**src/rtl/riscv_run_ctrl.sv**
```systemverilog
// riscv_run_ctrl: run controller that resets a core, runs it, and records how the run ended.
// Ports:
//   clk, reset          clock, asynchronous active-high reset
//   start               single-cycle request to begin a run (honoured in IDLE and DONE)
//   pc_in, instr_in     core program counter and instruction being fetched
//   core_reset          reset to the core, low only while running
//   running, done       RUN / DONE state flags
//   status              00 none, 01 halted, 10 timeout, 11 stuck
//   cycle_count         run cycles taken, including the terminating one
//   halt_pc             pc_in captured on the terminating edge
module riscv_run_ctrl #(
  parameter int          XLEN         = 32,
  parameter int          CNT_W        = 32,
  parameter int          RESET_CYCLES = 4,
  parameter int          MAX_CYCLES   = 1000,
  parameter int          STALL_LIMIT  = 8,
  parameter logic [31:0] HALT_INSN    = 32'h00100073
) (
  input  logic            clk,
  input  logic            reset,
  input  logic            start,
  input  logic [XLEN-1:0] pc_in,
  input  logic [31:0]     instr_in,
  output logic            core_reset,
  output logic            running,
  output logic            done,
  output logic [1:0]      status,
  output logic [CNT_W-1:0] cycle_count,
  output logic [XLEN-1:0] halt_pc
);
  localparam int RW = RESET_CYCLES > 1 ? $clog2(RESET_CYCLES) : 1;
  localparam int SW = STALL_LIMIT > 1 ? $clog2(STALL_LIMIT) : 1;
  typedef enum logic [1:0] {S_IDLE, S_RST, S_RUN, S_DONE} state_t;
  state_t          state_q;
  logic [RW-1:0]   rst_cnt_q;
  logic [SW-1:0]   stall_q;
  logic [XLEN-1:0] prev_pc_q;
  logic            valid_q;
  logic [1:0]      status_q;
  logic [CNT_W-1:0] cnt_q;
  logic [XLEN-1:0] halt_pc_q;
  logic            match;
  logic [1:0]      status_d;
  // Termination code for this edge; the ternary order encodes halt > stuck > timeout.
  always_comb begin
    match    = valid_q && pc_in == prev_pc_q;
    status_d = instr_in == HALT_INSN                      ? 2'b01 :
               match && stall_q == SW'(STALL_LIMIT - 1)   ? 2'b11 :
               cnt_q == CNT_W'(MAX_CYCLES - 1)            ? 2'b10 : 2'b00;
  end
  always_ff @(posedge clk or posedge reset) begin
    if (reset) begin
      state_q   <= S_IDLE;
      rst_cnt_q <= '0;
      stall_q   <= '0;
      prev_pc_q <= '0;
      valid_q   <= 1'b0;
      status_q  <= 2'b00;
      cnt_q     <= '0;
      halt_pc_q <= '0;
    end else begin
      case (state_q)
        S_IDLE, S_DONE: if (start) begin
          state_q   <= S_RST;
          rst_cnt_q <= '0;
          stall_q   <= '0;
          valid_q   <= 1'b0;
          status_q  <= 2'b00;
          cnt_q     <= '0;
        end
        S_RST: begin
          if (rst_cnt_q == RW'(RESET_CYCLES - 1)) state_q <= S_RUN;
          else rst_cnt_q <= rst_cnt_q + RW'(1);
        end
        S_RUN: begin
          cnt_q     <= cnt_q + CNT_W'(1);
          prev_pc_q <= pc_in;
          valid_q   <= 1'b1;
          stall_q   <= match ? stall_q + SW'(1) : '0;
          if (status_d != 2'b00) begin
            state_q   <= S_DONE;
            status_q  <= status_d;
            halt_pc_q <= pc_in;
          end
        end
        default: state_q <= S_IDLE;
      endcase
    end
  end
  assign core_reset  = state_q != S_RUN;
  assign running     = state_q == S_RUN;
  assign done        = state_q == S_DONE;
  assign status      = status_q;
  assign cycle_count = cnt_q;
  assign halt_pc     = halt_pc_q;
endmodule
```
**config.mk**
```make
export PLATFORM = ihp-sg13g2
export DESIGN_NAME = riscv_run_ctrl
export DESIGN_NICKNAME = d
export VERILOG_FILES = /design/src/rtl/riscv_run_ctrl.sv
export SDC_FILE = /design/constraint.sdc
export NUM_CORES = 1
export LEC_CHECK = 0
export ABC_AREA = 1
export BUFFER_PORTS_ARGS = -buffer_cell sg13g2_buf_2
export CAP_MARGIN = 20
export CORE_ASPECT_RATIO = 0.6
export CORE_MARGIN = 35
export CORE_UTILIZATION = 40
export DETAILED_ROUTE_END_ITERATION = 10
export GPL_ROUTABILITY_DRIVEN = 0
export HOLD_SLACK_MARGIN = 0.05
export SLEW_MARGIN = 25
export SYNTH_ARGS = -nofsm -noshare
export SYNTH_HDL_FRONTEND = slang
export SYNTH_SLANG_ARGS = --single-unit
```
**constraint.sdc**
```tcl
create_clock -name clk -period 2.75 [get_ports clk]
set_clock_uncertainty 0.05 [all_clocks]
set_input_delay 0 -clock clk [delete_from_list [all_inputs] [get_ports clk]]
set_output_delay 0 -clock clk [all_outputs]
set_load 0.01 [all_outputs]
```
==> results of run 1 <==
## logic make-up (layout without fill, tap and decap cells)
kind of cell / after synthesis / after routing / synth area share, %
simple gates: 241 / 241 / 21.64
compound gates: 125 / 125 / 12.48
buf+inv: 122 / 352 / 7.498
flops: 106 / 106 / 55.74
mux: 8 / 8 / 1.558
xor+xnor: 7 / 7 / 1.091
## state kept, by name, summed over array words and instances (netlist names)
signal       cells
stall_q          3
status           2
cycle_count     32
prev_pc_q       32
state_q          2
valid_q          1
rst_cnt_q        2
halt_pc         32
## per-layer routing
| metal | global-route usage [%] | routed length [um] | vias up |
|---|---|---|---|
| Metal1 | - | - | 2533 |
| Metal2 | 14.59 | 12320 | 2234 |
| Metal3 | 10.92 | 11500 | 97 |
| Metal4 | 0.1002 | 478 | 2 |
| Metal5 | 0 | 2 | - |
## worst max path at each step
stage / slack (ns) / to
after floorplan: 0.65 / cycle_count[31]
after global placement: 0.47 / cycle_count[31]
after detailed placement: 0.26 / cycle_count[31]
after CTS: 0.24 / cycle_count[31]
after global routing: -0.004 / cycle_count[31]
final: 0.25 / cycle_count[31]
## worst max-delay path: cells and delay by family, from the launching register on
kind	cells	cell delay, ns
flops	1	0.23
simple gates	13	2.11
## layout make-up
class,count,share of cell area [%]
sequential,106,42.60
multi-input combinational,381,28.10
timing repair buffer,226,18.29
clock buffer,17,6.147
inverter,103,4.599
clock inverter,6,0.2679
## cell usage in the layout, fill, tap and decap left out, types with 4 or more instances in the layout
cell type,n
sg13g2_a21oi_1,54
sg13g2_a22oi_1,11
sg13g2_buf_1,53
sg13g2_buf_16,16
sg13g2_buf_2,135
sg13g2_dfrbpq_1,106
sg13g2_dlygate4sd3_1,38
sg13g2_inv_1,109
sg13g2_mux2_1,8
sg13g2_nand2_1,77
sg13g2_nand2b_1,4
sg13g2_nand3_1,17
sg13g2_nand4_1,14
sg13g2_nor2_1,88
sg13g2_nor3_2,5
sg13g2_nor4_1,20
sg13g2_o21ai_1,58
sg13g2_xnor2_1,5
## power breakdown
part	total, uW	switching [uW]	internal (uW)
clock network	1330	453	877
logic	850	547	302
registers	2560	95.8	2460
total	4740	1100	3640
## through the flow
step                      utilization (%)  instance area, um^2
after floorplan                         -                 9317
after global placement              48.24                10770
after detailed placement            48.24                10770
after CTS                           54.53                12170
after global routing                54.63                12190
final                               54.63                12190
## repair_timing
action / CTS / global route
hold endpoints to repair: 70 / 0
hold buffers: 38 / 0
setup buffers: 0 / 3
setup endpoints to repair: 0 / 2
==> results.txt, run 1 <==
- Number of max-fanout violations in the final report: 1
- Initial Utilization: between 40% and 50%
* CP most frequent cell: sg13g2_nor3_2
- Clock tree synthesis inserted a total of 17 buffers.
* Beginning of the critical path: cycle_count[0]
- The worst register-to-register path has a depth of 13.
- Clock tree synthesis selected as its root buffer the cell sg13g2_buf_8.
* Global-route wire length before repair: around 37000 um
- The tightest hold path in the finished design has a slack of around 0.11 ns.
* Syn avg cell area: 15.30 um^2
- Routed via count: roughly 4900
* Worst-skew pair later-pin latency: 0.30 ns
- R2r setup slk: between 0.2 and 0.3 ns
- Area share of the leading cell type in the synthesized netlist: between 50% and 60%
- Buffer levels on the longest clock path: 2
* Post-synthesis instance area: 9317 um^2
- Biggest fanout along the worst timing path: 5
* Violated checks: max-fanout violations
- CTS saw roughly 110 sinks.
* Post-cts repair resize count: 0
- Top-level port count: around 140
- Post-synthesis register bit count: 106
* Power per standard cell area: 388.6 nW/um^2
- The worst hold path was traced through 6 stages.
- For this design the static power due to leakage is about 0.7 uW.
- Nets: approximately 900
- Cell total after placement: 775
- The startpoint identified for the worst register-to-register timing path is cycle_count[0].
- STA puts the critical path data arrival time at ~2.6 ns.
* Total track usage: 6.313%
- For this run, the detailed router's first-pass iteration total came to 4.
- N_diodes: 0
* Achievable frequency: 400.2 MHz
- The synthesized netlist contains 28 unique library cells.
- The number of global-route vias before repair is 5147.
- WL/cell: 28.97 um
- Dividing the final minimum period by the clock period gives between 90 and 100%.
- Most frequent cells after synthesis: sg13g2_dfrbpq_1 (106), sg13g2_inv_1 (103), sg13g2_nor2_1 (88)
- For the pin with the worst max-slew slack, the measured transition is 0.2582 ns.
- The count of nets left with antenna violations once routing finished came out at 0.
- The tool flagged a number of max-cap violations equal to 0.
- For this run, the number of Yosys warnings is 1.
- The number of nets handed over by synthesis was slightly below 700.
- Total area of sequential cells: ~5200 um^2
- Largest stage delay on the critical path: slightly below 0.3 ns
* DRT iter0 DRCs: 210
- Worst-path clk slew: approximately 0.03 ns
* Remaining max-slew budget at the tightest pin: about 90%
- The most used flip-flop cell after synthesis is sg13g2_dfrbpq_1.
- Antenna violations before repair: 0
- The setup path with the least slack is of type flop to flop.
- Required time of the critical path: 2.87 ns
* Largest voltage drop on the vdd net: approximately 8 mV
- The worst setup path is captured at a flop.
- Hold Violations, Final: 0
- Min Tclk post-route: 2.499 ns
* Die ar.: ~50000 um^2
- The path class of the tightest hold or removal check is input port to flop.
- After synthesis, flip-flops and latches occupy a little under three fifths of the total area.
- Post-synthesis cell count: between 600 and 700
* Worst path slowest cell: sg13g2_nand4_1
* Fraction of final layout cells with drive strength greater than 1: between 10% and 20%
* Number of tap instances: 0
- Fin worst setup slack: ~0.25 ns
* End point of the most critical hold path: status[1]
- For this run the aggregate overflow at the end of global routing stands at 0.
* Clock tree from TritonCTS: done
- The worst hold path begins at instr_in[10].
- After floorplanning, the core was sized to cover 22320 um^2.
* Ordered list of cells on the worst path: nand2_2 > nor3_2 > nand4_1 > nor3_2 > nand4_1 > nor3_2 > nand4_1 > nor3_2 > nand3_1 > nor3_2 > nand3_1 > nand2b_2 > nor2b_2
- Wires add up to around 24000 um.
- Outcome: finished with violations
- Largest net degree at the start of global routing: 17
* Remaining design rule violation count: 0
- Chip width: around 270 um
- Total area of multi-input combinational cells: approximately 3400 um^2
* Biggest area contributors in the synthesized netlist: sg13g2_dfrbpq_1 (56%), sg13g2_nor2_1 (6.9%), sg13g2_inv_1 (6.0%)
* Critical Path Start Type: flop
- Per-cell via count in the routed design: 5.800
- P&R area growth vs syn: 30.85%
- In this run the critical register-to-register path is captured at cycle_count[31].
- Total of fill cells in the finished design: ~1200
- The floorplan has 30 rows.
- Number of buffers added on ports: 135
- CTS built an H-tree with a depth of 4.
- Estimated wirelength of the detail-placed design: roughly 20000 um
- The count of pins over their slew limit is 0.
* Library cell with the largest summed area after synthesis: sg13g2_dfrbpq_1
- Total power for the finished layout comes to 4738 uW.
- Summed over all failing endpoints, the final setup total negative slack is 0 ns.
- Post-Place Worst Slack: about 0.26 ns
- sg13g2_dfrbpq_1 is the most common cell in the netlist.
* Die Height: 188.2 um
- For this run, the number of standard cells in the final layout without fillers is 839.
- Setup violations remaining at the end of the flow were counted as 0.
Note: power is estimated with default switching activity, not from simulation.
==> run 2: changes to the inputs <==
==> constraint.sdc (replaced) <==
create_clock -name clk -period 2.6 [get_ports clk]
set_clock_uncertainty 0.05 [all_clocks]
set_input_delay 0 -clock clk [delete_from_list [all_inputs] [get_ports clk]]
set_output_delay 0 -clock clk [all_outputs]
set_load 0.01 [all_outputs]
==> run 2 against run 1 <==
The run still ends with max-fanout violations unresolved. Sequential share of layout area rose by 0.15 points. Cell count fell by 0.72%. Maximum frequency rose by 4.0%.
==> results.txt, run 2 (synthesized netlist as in run 1, its figures left out) <==
* Chip width: 267.0 um (unchanged)
- The length of the first detailed-routing pass in iterations was 4 (unchanged).
- Buffer levels on the longest clock path: 2 (unchanged)
* Buf/Inv on CP: 0 (unchanged)
* Path type of the worst setup path: flop to flop (unchanged)
- The count of pins over their slew limit was 0 (unchanged).
* Hold Violations, Final: 0 (unchanged)
- Number of rows created at floorplan: 30 (unchanged)
- The clock tree from TritonCTS is done (unchanged).
- The leakage power of the design came to 0.7122 uW (was 0.7136 uW).
- Commonest cells after routing, fill and taps aside: sg13g2_buf_2 (136), sg13g2_inv_1 (109), sg13g2_dfrbpq_1 (106), sg13g2_nor2_1 (88), sg13g2_nand2_1 (77) (was sg13g2_buf_2 (135), sg13g2_inv_1 (109), sg13g2_dfrbpq_1 (106), sg13g2_nor2_1 (88), sg13g2_nand2_1 (77)).
* Fraction of final layout cells with drive strength greater than 1: 19.45% (was 19.19%)
* Routed via count: 4795 (was 4866)
- The maximum clock rate is 416.0 MHz (was 400.2 MHz).
- The overall routed net length was 24020 um (was 24300 um).
* Worst path slowest cell: sg13g2_nand3_1 (was sg13g2_nand4_1)
- Nets: 896 (was 902)
* Ordered list of cells on the worst path: nand2_2 > nor3_2 > nand4_1 > nor3_2 > nand4_1 > nor3_2 > nand4_1 > nor3_2 > nand3_1 > nor3_2 > nand3_1 > nand2b_2 > nor2b_2 (unchanged)
- The initial antenna violation count is 0 (unchanged).
- Clock Tree Root: sg13g2_buf_8 (unchanged)
* Slew at the pin closest to its max-slew limit: 0.2863 ns (was 0.2582 ns)
- The maximum vdd ir drop is 6.884 mV (was 7.812 mV).
- Cell total after placement: 772 (was 775)
* Cell family with most CP delay: simple AND/OR/NAND/NOR gates (unchanged)
- Capturing element type of the critical path: flop (unchanged)
- The number of buffers created by CTS came to 17 (unchanged).
* Biggest fanout along the worst timing path: 5 (unchanged)
- The shortest clock period the worst path allows after layout came to 2.404 ns (was 2.499 ns).
* Die ar.: 50260 um^2 (unchanged)
- The total congestion overflow came to 0 (unchanged).
* Path category of the worst min-delay check: input port to flop (unchanged)
* Worst-skew pair later-pin latency: 0.30 ns (about the same)
- The count of maximum capacitance violations came to 0 (unchanged).
- The I/O pin count came to 136 (unchanged).
- The clock-pin slew on the worst setup and hold paths came to 0.03 ns (about the same).
- The commonest non-fill, non-tap cell in the layout is sg13g2_buf_2 (unchanged).
* Num Clock Sinks: 106 (unchanged)
- Final Instance Count excl. Fillers: 833 (was 839)
* Number of max-fanout violations in the final report: 1 (unchanged)
- The global-route wire length before repair was 36130 um (was 36600 um).
- The routed length per instance was 28.84 um (was 28.97 um).
- The starting utilization of the core area came to 41.75% (unchanged).
* Required time of the critical path: 2.73 ns (was 2.87 ns)
- Critical path arrival: 2.53 ns (was 2.62 ns)
- Power per standard cell area: 410.7 nW/um^2 (was 388.6 nW/um^2)
- The dominant cell type by count on the critical path is sg13g2_nor3_2 (unchanged).
- The relative max-transition margin is 88.58% (was 89.70%).
- DRT iter0 DRCs: 153 (was 210)
- The largest net degree at the start of global routing came to 17 (unchanged).
- Count of H-tree levels built during CTS: 4 (unchanged)
- Violated checks: max-fanout violations (unchanged)
* Post-route antenna net violation count: 0 (unchanged)
- The quantity of I/O buffers inserted on ports came to 135 (unchanged).
- The detailed placer's ending HPWL is 19660 um (was 19650 um).
- The overall track demand over capacity in global routing came to 6.231% (was 6.313%).
- Number of global-route vias before repair: 5077 (was 5147)
- N_diodes: 0 (unchanged)
- The share of the clock period used by the worst path after layout is 92.45% (was 90.87%).
- Remaining design rule violation count: 0 (unchanged)
* Per-cell via count in the routed design: 5.756 (was 5.800)
* Largest stage delay on the critical path: 0.24 ns (was 0.29 ns)
- The post-route setup TNS was 0 ns (unchanged).
* Setup repair after global routing missed its margin: false
* Critical Path Start Type: flop (unchanged)
- Placeable Area: 22320 um^2 (unchanged)
- Number of endpoints failing setup at the final stage: 0 (unchanged)
- Final core utilization: 54.44% (was 54.63%)
- Outcome: finished with violations (unchanged).
- The well-tap cell count was 0 (unchanged).
- The signed area change from the synthesized netlist to the final layout is 30.40% (was 30.85%).
* Die Height: 188.2 um (unchanged)
- The number of instances resized during post-cts repair came to 0 (unchanged).
- The total power was 4990 uW (was 4738 uW).
run 2: cell count changes in the layout (fill, tap and decap cells not counted):
| cell | previous run | this run |
|---|---|---|
| sg13g2_buf_1 | 53 | 46 |
| sg13g2_buf_2 | 135 | 136 |
run 2: metrics by stage:
stage	worst slack, ns	area [um^2]	hold WS, ns
2_1_floorplan	0.5007	9317	0.04939
5_1_grt	0.003300	12150	0.1130
3_3_place_gp	0.3894	10750	0.1338
3_5_place_dp	0.2432	10750	0.1421
6_report	0.1964	12150	0.1159
4_1_cts	0.2343	12150	0.09823
run 2: layout make-up:
type	instances	area (um^2)
Clock inverter	6	32.66
Timing Repair Buffer	220	2188
Fill cell	1249	10170
Sequential cell	106	5193
Inverter	103	560.7
Multi-Input combinational cell	381	3426
Clock buffer	17	749.3
run 2: worst register-to-register path, stage by stage, from the launching register on:
cell             delay (ns)
sg13g2_dfrbpq_1        0.23
sg13g2_nand2_2         0.10
sg13g2_nor3_2          0.10
sg13g2_nand4_1         0.23
sg13g2_nor3_2          0.12
sg13g2_nand4_1         0.23
sg13g2_nor3_2          0.19
sg13g2_nand4_1         0.19
sg13g2_nor3_2          0.15
sg13g2_nand3_1         0.24
sg13g2_nor3_2          0.17
sg13g2_nand3_1         0.16
sg13g2_nand2b_2        0.05
sg13g2_nor2b_2         0.09
run 2: final timing paths:
path                                startpoint               to  slack (ns)  depth (start not counted)
worst max-delay path            cycle_count[0]  cycle_count[31]        0.20                         13
worst min-delay path              instr_in[10]        status[1]        0.12                          6
worst max register to register  cycle_count[0]  cycle_count[31]        0.20                         13
worst min register to register      stall_q[2]       stall_q[2]        0.24                          2
max in group asynchronous                reset      halt_pc[12]        1.38                          6
min in group asynchronous                reset     prev_pc_q[0]        0.41                          3
run 2: repair_timing:
item,CTS,global route
hold endpoints to repair,72,0
setup buffers,0,0
hold buffers,38,0
setup endpoints to repair,0,0
run 2: per-layer routing:
layer / wire length, um / part of all wire, % / global-route usage, % / vias up
Metal1: - / - / - / 2519
Metal2: 12370 / 52 / 14.34 / 2200
Metal3: 11430 / 48 / 10.91 / 76
Metal4: 220 / 0.92 / 0 / 0
Metal5: 0 / 0 / 0 / -
run 2: power breakdown:
group / total, uW / switching, uW / internal, uW
Clock: 1410 / 477 / 927
Sequential: 2700 / 98.8 / 2600
Combinational: 883 / 561 / 321
Total: 4990 / 1140 / 3850
==> run 3: changes to the inputs <==
--- a/config.mk
+++ b/config.mk
@@ -10,11 +10,14 @@
 export CAP_MARGIN = 20
 export CORE_ASPECT_RATIO = 0.6
 export CORE_MARGIN = 35
-export CORE_UTILIZATION = 40
+export CORE_UTILIZATION = 54
 export DETAILED_ROUTE_END_ITERATION = 10
 export GPL_ROUTABILITY_DRIVEN = 0
 export HOLD_SLACK_MARGIN = 0.05
+export PLACE_DENSITY = 0.82
+export SETUP_SLACK_MARGIN = 0.3
 export SLEW_MARGIN = 25
 export SYNTH_ARGS = -nofsm -noshare
 export SYNTH_HDL_FRONTEND = slang
 export SYNTH_SLANG_ARGS = --single-unit
+export TNS_END_PERCENT = 50
==> run 3 against run 2 <==
The run still ends with max-fanout violations unresolved. Combinational power is 5.8% higher. Maximum frequency grew 1.7%. Worst setup slack better by 0.041 ns. Critical path depth is 10 higher. Routed wire length rose by 6.3%. Design area is 2.8% higher. Sequential share of layout area shrank 1.1 points. Clock power about the same. Count of clock-buffer cells in the layout unchanged. First-iteration DRC count up 98%.
==> results.txt, run 3 (synthesized netlist as in run 1, its figures left out) <==
- Outcome: finished with violations (unchanged).
* Violated checks: max-fanout violations (unchanged)
* Min Tclk post-route: 2.362 ns (was 2.404 ns)
- The post-layout utilization of the core is 75.01% (was 54.44%).
- Total track usage: 7.860% (was 6.231%)
* Clock Tree Root: sg13g2_buf_8 (unchanged)
- The count of maximum capacitance violations is 0 (unchanged).
- Biggest fanout along the worst timing path: 4 (was 5)
- The pin slew with the least headroom to its limit is 0.3096 ns (was 0.2863 ns).
- Post-route antenna net violation count: 0 (unchanged)
- The total congestion overflow came to 0 (unchanged).
* Buf/Inv on CP: 16 (was 0)
- The buffer levels on the longest clock path is 2 (unchanged).
- The worst setup slack after placement came to 0.1260 ns (was 0.2432 ns).
- The launching point of the worst reg2reg path is cycle_count[0] (unchanged).
* Chip width: 239.6 um (was 267.0 um)
* Area after detailed placement: 10730 um^2 (was 10750 um^2)
* R2r setup slk: 0.24 ns (was 0.20 ns)
- Clock tree from TritonCTS: done (unchanged)
* DRT iter0 DRCs: 303 (was 153)
- Path category of the worst min-delay check: input port to flop (unchanged)
- Part of the cycle the worst path needs: 90.86% (was 92.45%)
- Worst r2r path cells: 23 (was 13)
- Die ar.: 41150 um^2 (was 50260 um^2)
- The largest net degree at the start of global routing came to 17 (unchanged).
- The data arrival time of the worst path is 2.49 ns (was 2.53 ns).
* Largest voltage drop on the vdd net: 6.086 mV (was 6.884 mV)
* Global-route wire length before repair: 36550 um (was 36130 um)
* Cts bufs inserted: 17 (unchanged)
- The initial antenna violation count came to 0 (unchanged).
- Worst-path clk slew: 0.03 ns (about the same)
- Cell family with most CP delay: buffers and inverters (was simple AND/OR/NAND/NOR gates)
- The relative max-transition margin was 87.65% (was 88.58%).
* N_diodes: 0 (unchanged)
* Count of H-tree levels built during CTS: 4 (unchanged)
- Final design instance area without fill: 12490 um^2 (was 12150 um^2)
* Total negative slack: 0 ns (unchanged)
* Router iterations before antenna repair: 4 (unchanged)
- Remaining design rule violation count: 0 (unchanged)
- The leakage power of the design is 0.3585 uW (was 0.7122 uW).
- Wl on Metal2: 13010 um (was 12370 um)
- Per-cell via count in the routed design: 6.032 (was 5.756)
- Number of endpoints failing setup at the final stage: 0 (unchanged)
* Fin worst setup slack: 0.2376 ns (was 0.1964 ns)
- WL/cell: 29.12 um (was 28.84 um)
- Die Height: 171.7 um (was 188.2 um)
* Achievable frequency: 423.3 MHz (was 416.0 MHz)
* Estimated wirelength of the detail-placed design: 19140 um (was 19660 um)
* Number of tap instances: 0 (unchanged)
- Cell count along the critical path: 23 (was 13)
- Fraction of final layout cells with drive strength greater than 1: 19.38% (was 19.45%)
- The overall routed net length was 25540 um (was 24020 um).
- Ordered list of cells on the worst path: nand2_2 > nor3_2 > nand4_1 > nor3_2 > nand4_1 > buf_2 > buf_1 > buf_1 > buf_1 > buf_1 > buf_1 > buf_1 > buf_1 > buf_1 > buf_1 > buf_1 > buf_1 > buf_1 > buf_1 > buf_1 > buf_1 > a22oi_1 > a21oi_1 (was nand2_2 > nor3_2 > nand4_1 > nor3_2 > nand4_1 > nor3_2 > nand4_1 > nor3_2 > nand3_1 > nor3_2 > nand3_1 > nand2b_2 > nor2b_2)
- The critical path required time was 2.73 ns (about the same).
* Number of slew-limit violations in the final report: 0 (unchanged)
- The area of combinational cells with multiple inputs came to 3429 um^2 (was 3426 um^2).
- Number of buffers added on ports: 135 (unchanged)
- The commonest non-fill, non-tap cell in the layout was sg13g2_buf_2 (unchanged).
- Capturing element type of the critical path: flop (unchanged)
- The signed area change from the synthesized netlist to the final layout was 34.06% (was 30.40%).
- The placement row count came to 26 (was 30).
* Path type of the worst setup path: flop to flop (unchanged)
* Number of global-route vias before repair: 5135 (was 5077)
- The critical-path cell with the highest stage delay was sg13g2_nand4_1 (was sg13g2_nand3_1).
* Worst-skew pair later-pin latency: 0.30 ns (about the same)
- Hold Violations, Final: 0 (unchanged)
- Commonest cells after routing, fill and taps aside: sg13g2_buf_2 (139), sg13g2_inv_1 (108), sg13g2_dfrbpq_1 (104), sg13g2_nor2_1 (87), sg13g2_buf_1 (86) (was sg13g2_buf_2 (136), sg13g2_inv_1 (109), sg13g2_dfrbpq_1 (106), sg13g2_nor2_1 (88), sg13g2_nand2_1 (77)).
- Routed via count: 5290 (was 4795)
- The routed length on Metal3 is 11590 um (was 11430 um).
* Beginning of the critical path: cycle_count[0] (unchanged)
* Power per standard cell area: 403.7 nW/um^2 (was 410.7 nW/um^2)
- The I/O pin count came to 136 (unchanged).
- Placeable Area: 16650 um^2 (was 22320 um^2)
- The starting utilization of the core area was 55.95% (was 41.75%).
* Total of fill cells in the finished design: 693 (was 1249)
- Worst r2r dst: cycle_count[13] (was cycle_count[31])
- The kind of start point of the critical path was a flop (unchanged).
- Amount of wire on Metal4 after detailed routing: 939 um (was 220 um)
* Largest stage delay on the critical path: 0.21 ns (was 0.24 ns)
- Total area of sequential cells: 5196 um^2 (was 5193 um^2)
- The dominant cell type by count on the critical path was sg13g2_buf_1 (was sg13g2_nor3_2).
- Nets: 940 (was 896)
- The total number of clock tree sinks came to 106 (unchanged).
- Setup repair after global routing missed its margin: true (was false)
* Critical path destination: cycle_count[13] (was cycle_count[31])
- Number of max-fanout violations in the final report: 1 (unchanged)
-- run 3: changes by cell type in the layout (fill, tap and decap cells not counted), sizes merged --
cell | previous run | this run
buf | 199 | 243
-- run 3: layout make-up --
cell class                 instances  share of cell area, %
multi-input combinational        381                  27.46
clock inverter                     6                 0.2615
clock buffer                      17                  5.999
timing repair buffer             264                  20.18
sequential                       106                  41.60
inverter                         103                  4.503
-- run 3: per-stage QoR --
stage | power [uW] | cells | hold WS (ns)
6_report | 5042 | 877 | 0.1051
5_1_grt | 5235 | 877 | 0.1275
4_1_cts | 5004 | 833 | 0.1020
3_5_place_dp | 3561 | 770 | 0.1364
3_3_place_gp | 3511 | 770 | 0.1315
2_1_floorplan | 3264 | 609 | 0.04939
-- run 3: metal layers --
metal	up-vias	GRT usage [%]	part of all wire [%]
Metal2	2480	19.44	51
Metal5	-	0	0.0078
Metal4	2	0	3.7
Metal3	197	12.77	45
Metal1	2611	-	-
-- run 3: worst min-delay path, stage by stage --
cell and delay, ns:
sg13g2_buf_2 0.05, sg13g2_nor4_1 0.03, sg13g2_nand3_1 0.04, sg13g2_nor2_1 0.06, sg13g2_nor3_1 0.11, sg13g2_nand2b_1 0.09
-- run 3: where the power goes --
| part | internal [uW] | total (uW) | switching [uW] |
|---|---|---|---|
| Clock | 928 | 1400 | 471 |
| Combinational | 336 | 934 | 598 |
| Sequential | 2610 | 2710 | 103 |
| Total | 3870 | 5040 | 1170 |
-- run 3: how the worst min path moves through the flow --
stage                start  slack, ns             to  cells past startpoint
2_1_floorplan    pc_in[11]       0.05  prev_pc_q[11]                      2
3_3_place_gp     pc_in[14]       0.13  prev_pc_q[14]                      3
3_5_place_dp     pc_in[12]       0.14  prev_pc_q[12]                      3
4_1_cts        instr_in[7]       0.10      status[1]                      6
5_1_grt        instr_in[7]       0.13      status[1]                      6
6_report       instr_in[7]       0.11      status[1]                      6
-- run 3: timing repair --
| action | in CTS | in global routing |
|---|---|---|
| endpoints found under the hold margin | 70 | 0 |
| endpoints found under the setup margin | 7 | 18 |
| hold buffers | 38 | 0 |
| setup buffers | 2 | 44 |
| pin swaps | 0 | 9 |
| gates cloned | 0 | 0 |
| gates resized for setup | 0 | 7 |
